### src/rtl/fifo_sync_param.sv
// Parametrised single-clock FIFO with first-word fall-through output, occupancy
// count, almost-full/empty thresholds, sticky error flags and synchronous flush.
module fifo_sync_param #(
  parameter int WIDTH     = 8,
  parameter int DEPTH     = 8,
  parameter int AF_THRESH = DEPTH - 2,
  parameter int AE_THRESH = 2
) (
  input  logic                       CLK,
  input  logic                       rst_n,
  input  logic                       push,
  input  logic                       pop,
  input  logic                       flush,
  input  logic [WIDTH-1:0]           data_in,
  output logic [WIDTH-1:0]           data_out,
  output logic                       empty,
  output logic                       full,
  output logic                       almost_full,
  output logic                       almost_empty,
  output logic [$clog2(DEPTH):0]     count,
  output logic                       overflow,
  output logic                       underflow
);

  localparam int AW = $clog2(DEPTH);
  localparam int CW = AW + 1;
  localparam logic [CW-1:0] AF_LEVEL = CW'(AF_THRESH);
  localparam logic [CW-1:0] AE_LEVEL = CW'(AE_THRESH);

  logic [WIDTH-1:0] mem [DEPTH];
  logic [CW-1:0]    wr_ptr;
  logic [CW-1:0]    rd_ptr;
  logic             push_ok;
  logic             pop_ok;

  // The extra MSB on each pointer distinguishes full from empty when the
  // storage indices coincide.
  assign empty        = (wr_ptr == rd_ptr);
  assign full         = (wr_ptr[AW-1:0] == rd_ptr[AW-1:0]) && (wr_ptr[AW] != rd_ptr[AW]);
  assign count        = wr_ptr - rd_ptr;
  assign almost_full  = (count >= AF_LEVEL);
  assign almost_empty = (count <= AE_LEVEL);
  assign data_out     = mem[rd_ptr[AW-1:0]];

  // A simultaneous pop frees the head slot, so a push into a full FIFO is legal.
  assign push_ok = push & (~full | pop);
  assign pop_ok  = pop & ~empty;

  // NOTE: state registers use non-blocking assignments so every flop samples
  // the pre-edge values, regardless of statement order.
  always_ff @(posedge CLK or negedge rst_n) begin
    if (!rst_n) begin
      wr_ptr    <= '0;
      rd_ptr    <= '0;
      overflow  <= 1'b0;
      underflow <= 1'b0;
    end else if (flush) begin
      wr_ptr    <= '0;
      rd_ptr    <= '0;
      overflow  <= 1'b0;
      underflow <= 1'b0;
    end else begin
      if (push_ok) wr_ptr <= wr_ptr + CW'(1);
      if (pop_ok)  rd_ptr <= rd_ptr + CW'(1);
      if (push && full && !pop) overflow  <= 1'b1;
      if (pop && empty)         underflow <= 1'b1;
    end
  end

  // NOTE: storage has no reset; the pointers alone define which entries are
  // valid, and leaving the array unreset lets it map onto plain RAM.
  always_ff @(posedge CLK) begin
    if (!flush && push_ok) mem[wr_ptr[AW-1:0]] <= data_in;
  end

endmodule

### config.mk
export PLATFORM = ihp-sg13g2
export DESIGN_NAME = fifo_sync_param
export DESIGN_NICKNAME = d
export VERILOG_FILES = /design/src/rtl/fifo_sync_param.sv
export SDC_FILE = /design/constraint.sdc
export NUM_CORES = 1
export LEC_CHECK = 0
export ABC_AREA = 1
export BUFFER_PORTS_ARGS = -buffer_cell sg13g2_buf_2
export CORE_MARGIN = 25
export CORE_UTILIZATION = 28
export DETAILED_ROUTE_END_ITERATION = 8
export GPL_TIMING_DRIVEN = 0
export PLACE_DENSITY = 0.46
export SYNTH_ARGS = -nofsm -noshare
export SYNTH_HDL_FRONTEND = slang
export SYNTH_SLANG_ARGS = --single-unit
export TNS_END_PERCENT = 20
### constraint.sdc
create_clock -name CLK -period 1.4 [get_ports CLK]
set_input_delay 0.28 -clock CLK [delete_from_list [all_inputs] [get_ports CLK]]
set_output_delay 0.28 -clock CLK [all_outputs]
set_load 0.005 [all_outputs]
# Yosys cells after proc, flatten, opt, wreduce, memory -nomap -nowiden
# Memories as Yosys holds them, arrays and structs flattened.
# Cells that the tools add are included.
[totals] n_memories=1 in_bits=13 out_inout_bits=18 ramBits=64 reg_bits=10 wordCells=39
[mem_list] name="mem" words=8 width=8 read_ports=1 rd_clocked_by_memory_dff=0 wr=1 line_no="30" text="logic [WIDTH-1:0] mem [DEPTH];"
[op_classes] add_sub_neg=3 reduce_logical=11 n_bitwise=5 mux=10 eq_ne=3 order_cmp=2
[op_table] operator="two-way mux 4 bit" count=4
[op_table] operator="adder 4 x 1 -> 4 bit (second input constant)" count=2
[op_table] operator="nonzero test 2 bit" count=4
[op_table] operator="two-way mux 1 bit" count=6
[op_table] operator="logical AND 1 bit" count=5
[op_table] operator="== test 4 bit" count=1
[op_table] operator="greater-or-equal comparator 4 x 3 -> 1 bit (second input constant)" count=1
[op_table] operator="<= comparator 4 x 2 -> 1 bit (second input constant)" count=1
[op_table] operator="subtractor 4 bit" count=1
[op_table] operator="== test 3 bit" count=1
[op_table] operator="AND 1 bit" count=2
[op_table] operator="zero test 1 bit" count=2
[op_table] operator="inverter 1 bit" count=2
[op_table] operator="inequality test 1 bit" count=1
[op_table] operator="OR 1 bit" count=1

# Logic depth before layout (Yosys ltp)
# Gate-level depths: netlist of run 1.
[logic_depth] ltp_word=8 depth_mapped=10 ltp_nobuf=8

# Worst setup path after synthesis of run 1
# OpenSTA, ideal clock, no wires.
[synth_timing] path_type="register -> output" startpoint="reg rd_ptr[1]" endpoint="out data_out[2]" required_ns=1.120 path_buffers=1 t_arrival_ns=0.891 setup_slack_ns=0.229 stages_incl_launch_ff=6 path_cell_list="dfrbpq_1 -> inv_1 -> nor2_1 -> buf_1 -> a221oi_1 -> a22oi_1"
[synth_between] elab_chain_len=1
[synth_rtl] item="start: declaration" line_no="32" text="logic [CW-1:0] rd_ptr;"
[synth_rtl] item="start signal: assignment" line_no="64" text="if (pop_ok) rd_ptr <= rd_ptr + CW'(1);"
[synth_rtl] item="memory (8 x 8 bit)"
[synth_rtl] item="end: declaration" line_no="15" text="output logic [WIDTH-1:0] data_out,"
# Every way passes these cells.

# Final worst setup path of run 1
[layout_timing] startpoint="reg rd_ptr[0]" endpoint="out data_out[7]"
# Same word-level chain as after synthesis.

==> flow_summary_export.csv, run 1 <==
group,metric,value,unit
outcome,status,"finished with violations",
outcome,violations,"max-fanout violations, negative setup slack",
pwr,p_per_area,775,nW/um2
hold_path,hold_start,"flush",
sta,rsz0062_at_grt,"true",
hold_path,worstHoldEndpoint,"overflow",
die,die_area,42900,um2
setup_path,crit_slowest_cell,"a221oi_1",
cts,insertion_delay,0.30,ns
placed_design,place_inst,571,
synthesis,synth_warnings,1,
route,vias_per_cell,5.57,
setup_path,r2r_end,"overflow",
cts,cts_root_buf,"buf_8",
sta,worst_slew_pin_slew,0.257,ns
sta,drv_fanout,1,
sta,relSlewSlack,89.7,%
sta,fin_crit_sh,116,%
grt,gr-total-overflow,0,
final_layout,nFillCells,1563,
die,fp.dieW,207,um
synthesis,syn_area_per_cell,15.2,um2
synthesis,ys.flop_type,"dfrbpq_1",
route,drt.antenna.violating_nets,0,
pwr,leakage,969,nW
synthesis,synth.distinct_cells,25,
route,vias,3572,
synthesis,synth-seq-cells,74,
sta,layout_setup_ws,-0.227,ns
grt,grt_max_degree,17,
setup_path,cp-start-kind,"register",
final_layout,antenna_cells,0,
setup_path,cp_max_fo,8,
cts,cts_sinks,74,
route,firstDrtPassIters,4,
placed_design,place_ws,-0.630,ns
sta,fmaxAchievable,615,MHz
sta,fin_crit,1.63,ns
cts,cts.clk_slew.worst_paths,0.03,ns
setup_path,endpoint_kind,"output port",
die,die_h,207,um
final_layout,final_cell_mix,"nand2_1 (133), nand3_1 (77), dfrbpq_1 (71)",
setup_path,ff2ff_path_depth,16,
grt,grt.total_usage,5.83,%
route,avgRoutedWirePerCell,28.2,um
hold_path,min_path_type,"in -> reg",
setup_path,path_class,"reg -> out",
sta,whs,0.168,ns
setup_path,crit_required,1.12,ns
setup_path,cp_data_arrival_time,1.35,ns
sta,finalSetupTns,-3.43,ns
cts,cts_tree,"built",
route,drcViolationCount,0,
hold_path,hold_depth,2,
synthesis,synthCells,453,
route,first_iter_violations,214,
sta,slew_viol_final,0,
setup_path,r2r_slack,-0.13,ns
final_layout,layout-drive-gt1-share,20.3,%
cts,cts.htree.levels,4,
final_layout,post-route-util,39.7,%
placed_design,gp_congestion,0.506,
route,routed_wl,18.1,mm
synthesis,syn-cell-area,6900,um2
final_layout,layout.nets,650,
die,top_level_ports,31,
placed_design,portBuffers,30,
final_layout,final_common_cell,"nand2_1",
synthesis,ys_seq_area_share,52.5,%
sta,finalSetupViolCount,48,
placed_design,dp_hpwl,12.8,mm
final_layout,area_delta_synth_final,39.5,%
run,maxCapViolCount,0,
sta,finClkSkew,0.00427,ns
grt,grt_pass1_vias,3693,
die,tapCellCount,0,
die,coreArea,24300,um2
die,placementRows,41,
sta,hold_violations,0,
final_layout,finalNonFillerCells,641,
setup_path,slowest_delay,0.23,ns
cts,cts_made_buffers,17,
setup_path,r2r_start,"rd_ptr[0]",
grt,antenna_found_initial,0,
die,start_util,28.5,%
setup_path,crit_chain,"buf_8 -> buf_16 -> buf_16 -> buf_8 -> mux2_1 -> a221oi_1 -> a21oi_2 -> buf_2",
cts,clock_path_buffers,2,
pwr,peakVddDrop,0.0137,V
grt,grt_pass1_wl,26.7,mm
## through the flow
stage | power, W | cell area [um2]
finish | 0.00747 | 9630
detailed placement | 0.00458 | 7810
floorplan | 0.00400 | 7360
global placement | 0.00453 | 7630
CTS | 0.00737 | 9250
global route | 0.00778 | 9630
## sequential cells by signal, summed over array words and instances (netlist names)
register,count
mem,64
rd_ptr,4
wr_ptr,4
overflow,1
underflow,1
## per-layer routing
metal   wire, um  vias up  GRT usage (%)
Metal1         -     1877              -
Metal2      9320     1635           14.0
Metal4       526        0              0
Metal5         0        -              0
Metal3      8220       60           9.75
## timing repair
action,in CTS,in global routing
setup endpoints to repair,77,81
setup buffers,34,18
pin swaps,15,23
gates resized for setup,73,45
hold buffers,0,0
## layout make-up
cell class / count / area [um2] / share of cell area [%]
Inverter: 30 / 180 / 1.86
Timing Repair Buffer: 103 / 1230 / 12.8
Clock inverter: 6 / 32.7 / 0.339
Buffer: 24 / 396 / 4.11
Clock buffer: 17 / 749 / 7.78
Sequential cell: 74 / 3630 / 37.7
Tie cell: 64 / 464 / 4.82
Multi-Input combinational cell: 323 / 2950 / 30.6
## logic make-up after synthesis
family          share of synthesized area (%)
simple gates                             29.3
flops                                    52.5
compound gates                           9.33
buf+inv                                  5.60
xor+xnor                                 1.89
mux                                      1.31
other cells                             0.105
## cells in the mapped netlist (all sizes together), types with 3 or more instances
cell,n,area share [%]
a21o,5,0.92
nor2b,4,0.63
dfrbpq,74,53
xnor2,6,1.3
a221oi,13,2.7
a21oi,14,1.8
nor2,10,1.1
xor2,3,0.63
o21ai,22,2.9
nand3,77,10
inv,30,2.4
nand2,140,15
mux2,5,1.3
nand2b,14,1.8
buf,25,3.2
a22oi,6,0.94
## power by group
group | switching, W | internal, W
clock | 0.000749 | 0.00172
sequential | 0.000104 | 0.00327
combinational | 0.000828 | 0.000790
total | 0.00168 | 0.00578
## critical path, delay by kind of cell, from the launching register on
family          cells  cell delay (ns)
mux                 1             0.15
compound gates      2             0.31
buf+inv             5             0.39
flops               1             0.19
## worst max-delay path by stage
stage | startpoint | endpoint | slack (ns)
after global placement | rd_ptr[1] | data_out[3] | -0.48
final | rd_ptr[0] | data_out[7] | -0.23
after floorplan | rd_ptr[1] | data_out[2] | 0.23
after global routing | rd_ptr[0] | data_out[2] | -0.32
after detailed placement | rd_ptr[1] | data_out[3] | -0.63
after CTS | rd_ptr[0] | data_out[3] | -0.27
(Power assumes the default switching activity.)
==> run 2, diff against run 1 <==
- CELL_PAD_IN_SITES_DETAIL_PLACEMENT: not set -> 1
- CELL_PAD_IN_SITES_GLOBAL_PLACEMENT: not set -> 2
- PLACE_DENSITY: 0.46 -> 0.63
==> run 2 against run 1 <==
Net effect: the flow still finishes with violations (max-fanout violations, negative setup slack); sequential power barely moved; core utilization is 0.72 points higher; wire length is 6.2% higher; cell area rose by 1.8%; die area is the same; critical endpoint is now data_out[0].
==> flow_summary_export.csv, run 2 (synthesized netlist as in run 1, its figures left out) <==
group,metric,value,unit
hold_path,hold_start,"flush",
route,dr_wl_metal3,8.18,mm
setup_path,cp-start-kind,"register",
die,fp.dieW,207,um
sta,fin_crit,1.63,ns
setup_path,r2r_start,"rd_ptr[0]",
route,vias_per_cell,5.66,
final_layout,post-route-util,40.4,%
sta,relSlewSlack,89.6,%
placed_design,portBuffers,30,
pwr,p_per_area,758,nW/um2
outcome,violations,"max-fanout violations, negative setup slack",
route,first_iter_violations,166,
setup_path,endpoint_kind,"output port",
setup_path,path_class,"reg -> out",
route,vias,3574,
route,routedLengthmetal2,10.6,mm
die,die_area,42900,um2
grt,grt_pass1_wl,28.3,mm
cts,cts_root_buf,"buf_8",
setup_path,cp_data_arrival_time,1.35,ns
grt,grt_pass1_vias,3846,
setup_path,r2r_end,"overflow",
run,maxCapViolCount,0,
final_layout,layout-drive-gt1-share,25.6,%
hold_path,min_path_type,"in -> reg",
final_layout,layout.nets,641,
sta,drv_fanout,1,
sta,finalSetupViolCount,67,
route,avgRoutedWirePerCell,30.4,um
setup_path,r2r_slack,-0.17,ns
final_layout,largest_reg_flops,64,
placed_design,placed_area,7810,um2
hold_path,worstHoldEndpoint,"underflow",
grt,gr-total-overflow,0,
die,placementRows,41,
cts,cts_sinks,74,
die,start_util,28.5,%
placed_design,gp_congestion,0.502,
sta,layout_setup_ws,-0.231,ns
setup_path,cp_max_fo,6,
cts,insertion_delay,0.30,ns
route,drt.antenna.violating_nets,0,
sta,worst_slew_pin_slew,0.260,ns
die,tapCellCount,0,
route,drcViolationCount,0,
route,firstDrtPassIters,4,
setup_path,crit_required,1.12,ns
cts,cts.clk_slew.worst_paths,0.03,ns
die,top_level_ports,31,
sta,rsz0062_at_grt,"true",
sta,slew_viol_final,0,
pwr,finalPower,0.00743,W
placed_design,dp_hpwl,14.1,mm
final_layout,area_delta_synth_final,42.0,%
cts,clock_path_buffers,2,
outcome,status,"finished with violations",
grt,antenna_found_initial,0,
sta,finClkSkew,0.00227,ns
grt,grt.total_usage,6.13,%
pwr,peakVddDrop,0.0105,V
hold_path,hold_depth,2,
die,coreArea,24300,um2
cts,cts.htree.levels,4,
sta,fmaxAchievable,613,MHz
sta,hold_violations,0,
cts,cts_made_buffers,17,
cts,cts_tree,"built",
sta,fin_crit_sh,117,%
final_layout,final_common_cell,"nand2_1",
route,routed_wl,19.2,mm
pwr,leakage,920,nW
final_layout,final_area,9810,um2
die,die_h,207,um
cts,cts_hold_buf,0,
grt,grt_max_degree,17,
route,metal4_length,390,um
final_layout,final_cell_mix,"nand2_1 (99), nand3_1 (77), dfrbpq_1 (71)",
setup_path,ff2ff_path_depth,16,
final_layout,antenna_cells,0,
==> run 2: changes by cell type in the layout (fill, tap and decap cells not counted), moves of 3 or more <==
cell | before | now
nand2_2 | 7 | 41
buf_1 | 42 | 37
buf_2 | 51 | 43
nand2_1 | 133 | 99
buf_16 | 21 | 24
==> run 2: per-layer routing <==
metal	vias to the layer above	global-route usage [%]	part of all wire, %
Metal1	1862	-	-
Metal2	1669	15.4	55
Metal3	43	9.69	43
Metal4	0	0	2.0
Metal5	-	0	0
==> run 2: worst max-delay path by stage <==
| stage | startpoint | to | slack, ns |
|---|---|---|---|
| 6_report | rd_ptr[0] | data_out[0] | -0.23 |
| 5_1_grt | rd_ptr[0] | data_out[3] | -0.32 |
| 4_1_cts | rd_ptr[0] | data_out[3] | -0.27 |
| 3_5_place_dp | rd_ptr[1] | data_out[3] | -0.64 |
| 3_3_place_gp | rd_ptr[1] | data_out[3] | -0.47 |
| 2_1_floorplan | rd_ptr[1] | data_out[2] | 0.23 |
==> run 2: cell type report <==
class	count	area, um2
buffer	25	454
timing repair buffer	93	1210
clock buffer	17	749
clock inverter	6	32.7
tie	64	464
multi-input combinational	323	3080
fill	1697	14400
inverter	30	180
sequential	74	3630
==> run 2: where the power goes <==
part	switching, W	total (W)	internal [W]
combinational	0.000817	0.00158	0.000766
sequential	0.000115	0.00339	0.00327
clock	0.000741	0.00246	0.00172
==> run 2: critical path: stages (launching register included) <==
cell      delay, ns
dfrbpq_2       0.18
buf_8          0.08
buf_8          0.07
nand2_2        0.05
inv_4          0.04
buf_8          0.08
buf_1          0.07
a221oi_1       0.22
a22oi_1        0.13
buf_2          0.12
==> run 2: metrics by stage <==
stage,std cells,setup TNS [ns],hold slack [ns],setup slack (ns)
after detailed placement,571,-16.14,0.277,-0.645
after global routing,632,-13.80,0.159,-0.317
after floorplan,516,0,0.263,0.229
final,632,-4.80,0.171,-0.231
after CTS,623,-7.11,0.155,-0.268
after global placement,546,-6.58,0.274,-0.473
==> run 2: timing repair <==
item                       4_1_cts  5_1_grt
gates resized for setup         88       75
setup buffers                   29       11
pin swaps                       14       28
setup endpoints to repair       77       82
==> run 3, diff against run 2 <==
- clock period: 1.4 -> 2.1 ns (I/O delays scaled with it)
==> run 3 against run 2 <==
Net effect: the flow finishes with violations (max-fanout violations); clock power fell by 33%; via count fell by 6.0%; non-clock buffer count fell by 37; worst setup slack improved by 0.39 ns; highest routed layer unchanged; wire length fell by 5.4%; combinational power fell by 49%; total power fell by 37%; critical endpoint is now data_out[2]; first-iteration DRC count fell by 11%; core utilization fell by 4.7 points; sequential power fell by 34%; count of clock-buffer cells in the layout did not move; register-to-register slack improved by 0.56 ns.
==> flow_summary_export.csv, run 3 (synthesized netlist as in run 1, its figures left out) <==
group,metric,value,unit
outcome,status,"finished with violations",
outcome,violations,"max-fanout violations",
setup_path,crit_path_start,"rd_ptr[0]",
cts,insertion_delay,0.30,ns
final_layout,largest_reg_flops,64,
setup_path,cp_data_arrival_time,1.52,ns
die,start_util,28.5,%
cts,cts_made_buffers,17,
final_layout,area_delta_synth_final,25.5,%
grt,grt.total_usage,5.94,%
pwr,peakVddDrop,0.00394,V
route,first_iter_violations,148,
hold_path,min_path_type,"reg -> reg",
setup_path,cp_max_fo,8,
placed_design,placed_area,7810,um2
setup_path,slowest_delay,0.17,ns
sta,relSlewSlack,89.7,%
grt,grt_pass1_wl,27.4,mm
pwr,p_per_area,541,nW/um2
setup_path,cp.depth,9,
setup_path,r2r_slack,0.39,ns
setup_path,ff2ff_path_depth,11,
cts,cts_root_buf,"buf_8",
cts,clock_path_buffers,2,
route,metal4_length,206,um
placed_design,dp_hpwl,14.1,mm
sta,fin_crit,1.94,ns
sta,rsz0062_at_grt,"true",
setup_path,crit_slowest_cell,"dfrbpq_1",
final_layout,final_common_cell,"nand2_1",
route,dr_wl_metal3,7.94,mm
route,firstDrtPassIters,4,
placed_design,portBuffers,30,
setup_path,endpoint,"data_out[2]",
final_layout,final_cell_mix,"nand2_1 (138), nand3_1 (77), dfrbpq_1 (74)",
die,placementRows,41,
sta,hold_violations,0,
grt,antenna_found_initial,0,
final_layout,final_area,8670,um2
setup_path,cp-start-kind,"register",
die,die_h,207,um
die,fp.dieW,207,um
final_layout,antenna_cells,0,
final_layout,layout-drive-gt1-share,12.3,%
setup_path,crit_chain,"buf_4 -> buf_2 -> buf_4 -> buf_2 -> buf_8 -> a21oi_1 -> a221oi_1 -> a22oi_1 -> buf_2",
route,vias,3358,
setup_path,r2r_end,"mem[7][7]",
setup_path,path_class,"reg -> out",
grt,grt_pass1_vias,3711,
sta,drv_fanout,1,
pwr,leakage,967,nW
setup_path,r2r_start,"wr_ptr[2]",
cts,cts_sinks,74,
placed_design,gp_congestion,0.502,
pwr,finalPower,0.00469,W
sta,slew_viol_final,0,
sta,finalSetupViolCount,0,
die,top_level_ports,31,
route,drt.antenna.violating_nets,0,
sta,fin_crit_sh,92.3,%
cts,cts_tree,"built",
route,vias_per_cell,5.64,
route,drcViolationCount,0,
route,routed_wl,18.2,mm
die,coreArea,24300,um2
die,tapCellCount,0,
sta,finClkSkew,0.00327,ns
sta,fmaxAchievable,516,MHz
route,avgRoutedWirePerCell,30.5,um
final_layout,layout.nets,604,
setup_path,path_common_cell,"buf_2",
setup_path,worst-path-buf-inv,6,
grt,grt_max_degree,17,
die,die_area,42900,um2
cts,cts.htree.levels,4,
route,routedLengthmetal2,10.0,mm
setup_path,crit_required,1.68,ns
setup_path,cp_top_family,"buffers and inverters",
setup_path,endpoint_kind,"output port",
grt,gr-total-overflow,0,
cts,cts.clk_slew.worst_paths,0.03,ns
run,maxCapViolCount,0,
sta,worst_slew_pin_slew,0.257,ns
==> run 3: changes by cell type in the layout (fill, tap and decap cells not counted), moves of 4 or more <==
| cell | before | now |
|---|---|---|
| buf_16 | 24 | 16 |
| inv_1 | 31 | 35 |
| nand2_1 | 99 | 138 |
| a21oi_2 | 8 | 1 |
| a21oi_1 | 6 | 13 |
| buf_8 | 24 | 3 |
| nand2_2 | 41 | 2 |
==> run 3: worst min-delay path, stage by stage (launching register included) <==
cell and delay [ns]:
dfrbpq_1 0.17, a21oi_1 0.04, nor2_1 0.03
==> run 3: worst min path at each step <==
| stage | from | end | slack, ns | cells after the start |
|---|---|---|---|---|
| 3_5_place_dp | underflow | underflow | 0.28 | 2 |
| 4_1_cts | underflow | underflow | 0.28 | 2 |
| 3_3_place_gp | mem[0][1] | mem[0][1] | 0.27 | 2 |
| 6_report | underflow | underflow | 0.28 | 2 |
| 5_1_grt | flush | overflow | 0.29 | 2 |
| 2_1_floorplan | mem[0][0] | mem[0][0] | 0.26 | 2 |
==> run 3: through the flow <==
step                util, %  setup TNS, ns  cells  hold slack [ns]  setup slack (ns)
floorplan                 -              0    516            0.263             0.789
global placement       31.5              0    546            0.274            0.0867
detailed placement     32.2         -0.222    571            0.277           -0.0847
CTS                    35.6              0    595            0.284           0.00551
global route           35.7       -0.00509    595            0.288          -0.00509
finish                 35.7              0    595            0.280             0.161
==> run 3: layout make-up <==
type | count | area, um2
fillers | 1749 | 15600
flip-flops and latches | 74 | 3630
multi-input cells | 323 | 2900
clock buffers | 17 | 749
repair buffers | 56 | 503
tie cells | 64 | 464
plain buffers | 25 | 227
inverters | 30 | 169
clock inverters | 6 | 32.7
==> run 3: power by group <==
| group | switching [W] | total, W | internal [W] |
|---|---|---|---|
| registers | 0.0000671 | 0.00225 | 0.00218 |
| logic | 0.000474 | 0.000801 | 0.000326 |
| clock network | 0.000493 | 0.00164 | 0.00115 |
| total | 0.00103 | 0.00469 | 0.00365 |
==> run 3: per-layer routing <==
| metal | vias to the layer above | share of wire [%] | global-route usage (%) |
|---|---|---|---|
| Metal1 | 1787 | - | - |
| Metal2 | 1550 | 55 | 14.7 |
| Metal3 | 21 | 44 | 9.62 |
| Metal4 | 0 | 1.1 | 0 |
| Metal5 | - | 0 | 0 |
==> run 3: repair_timing <==
action / 4_1_cts / 5_1_grt
setup buffers: 1 / 0
hold buffers: 0 / 0
pin swaps: 2 / 2
setup endpoints to repair: 8 / 6
gates cloned: 0 / 0
gates resized for setup: 11 / 7
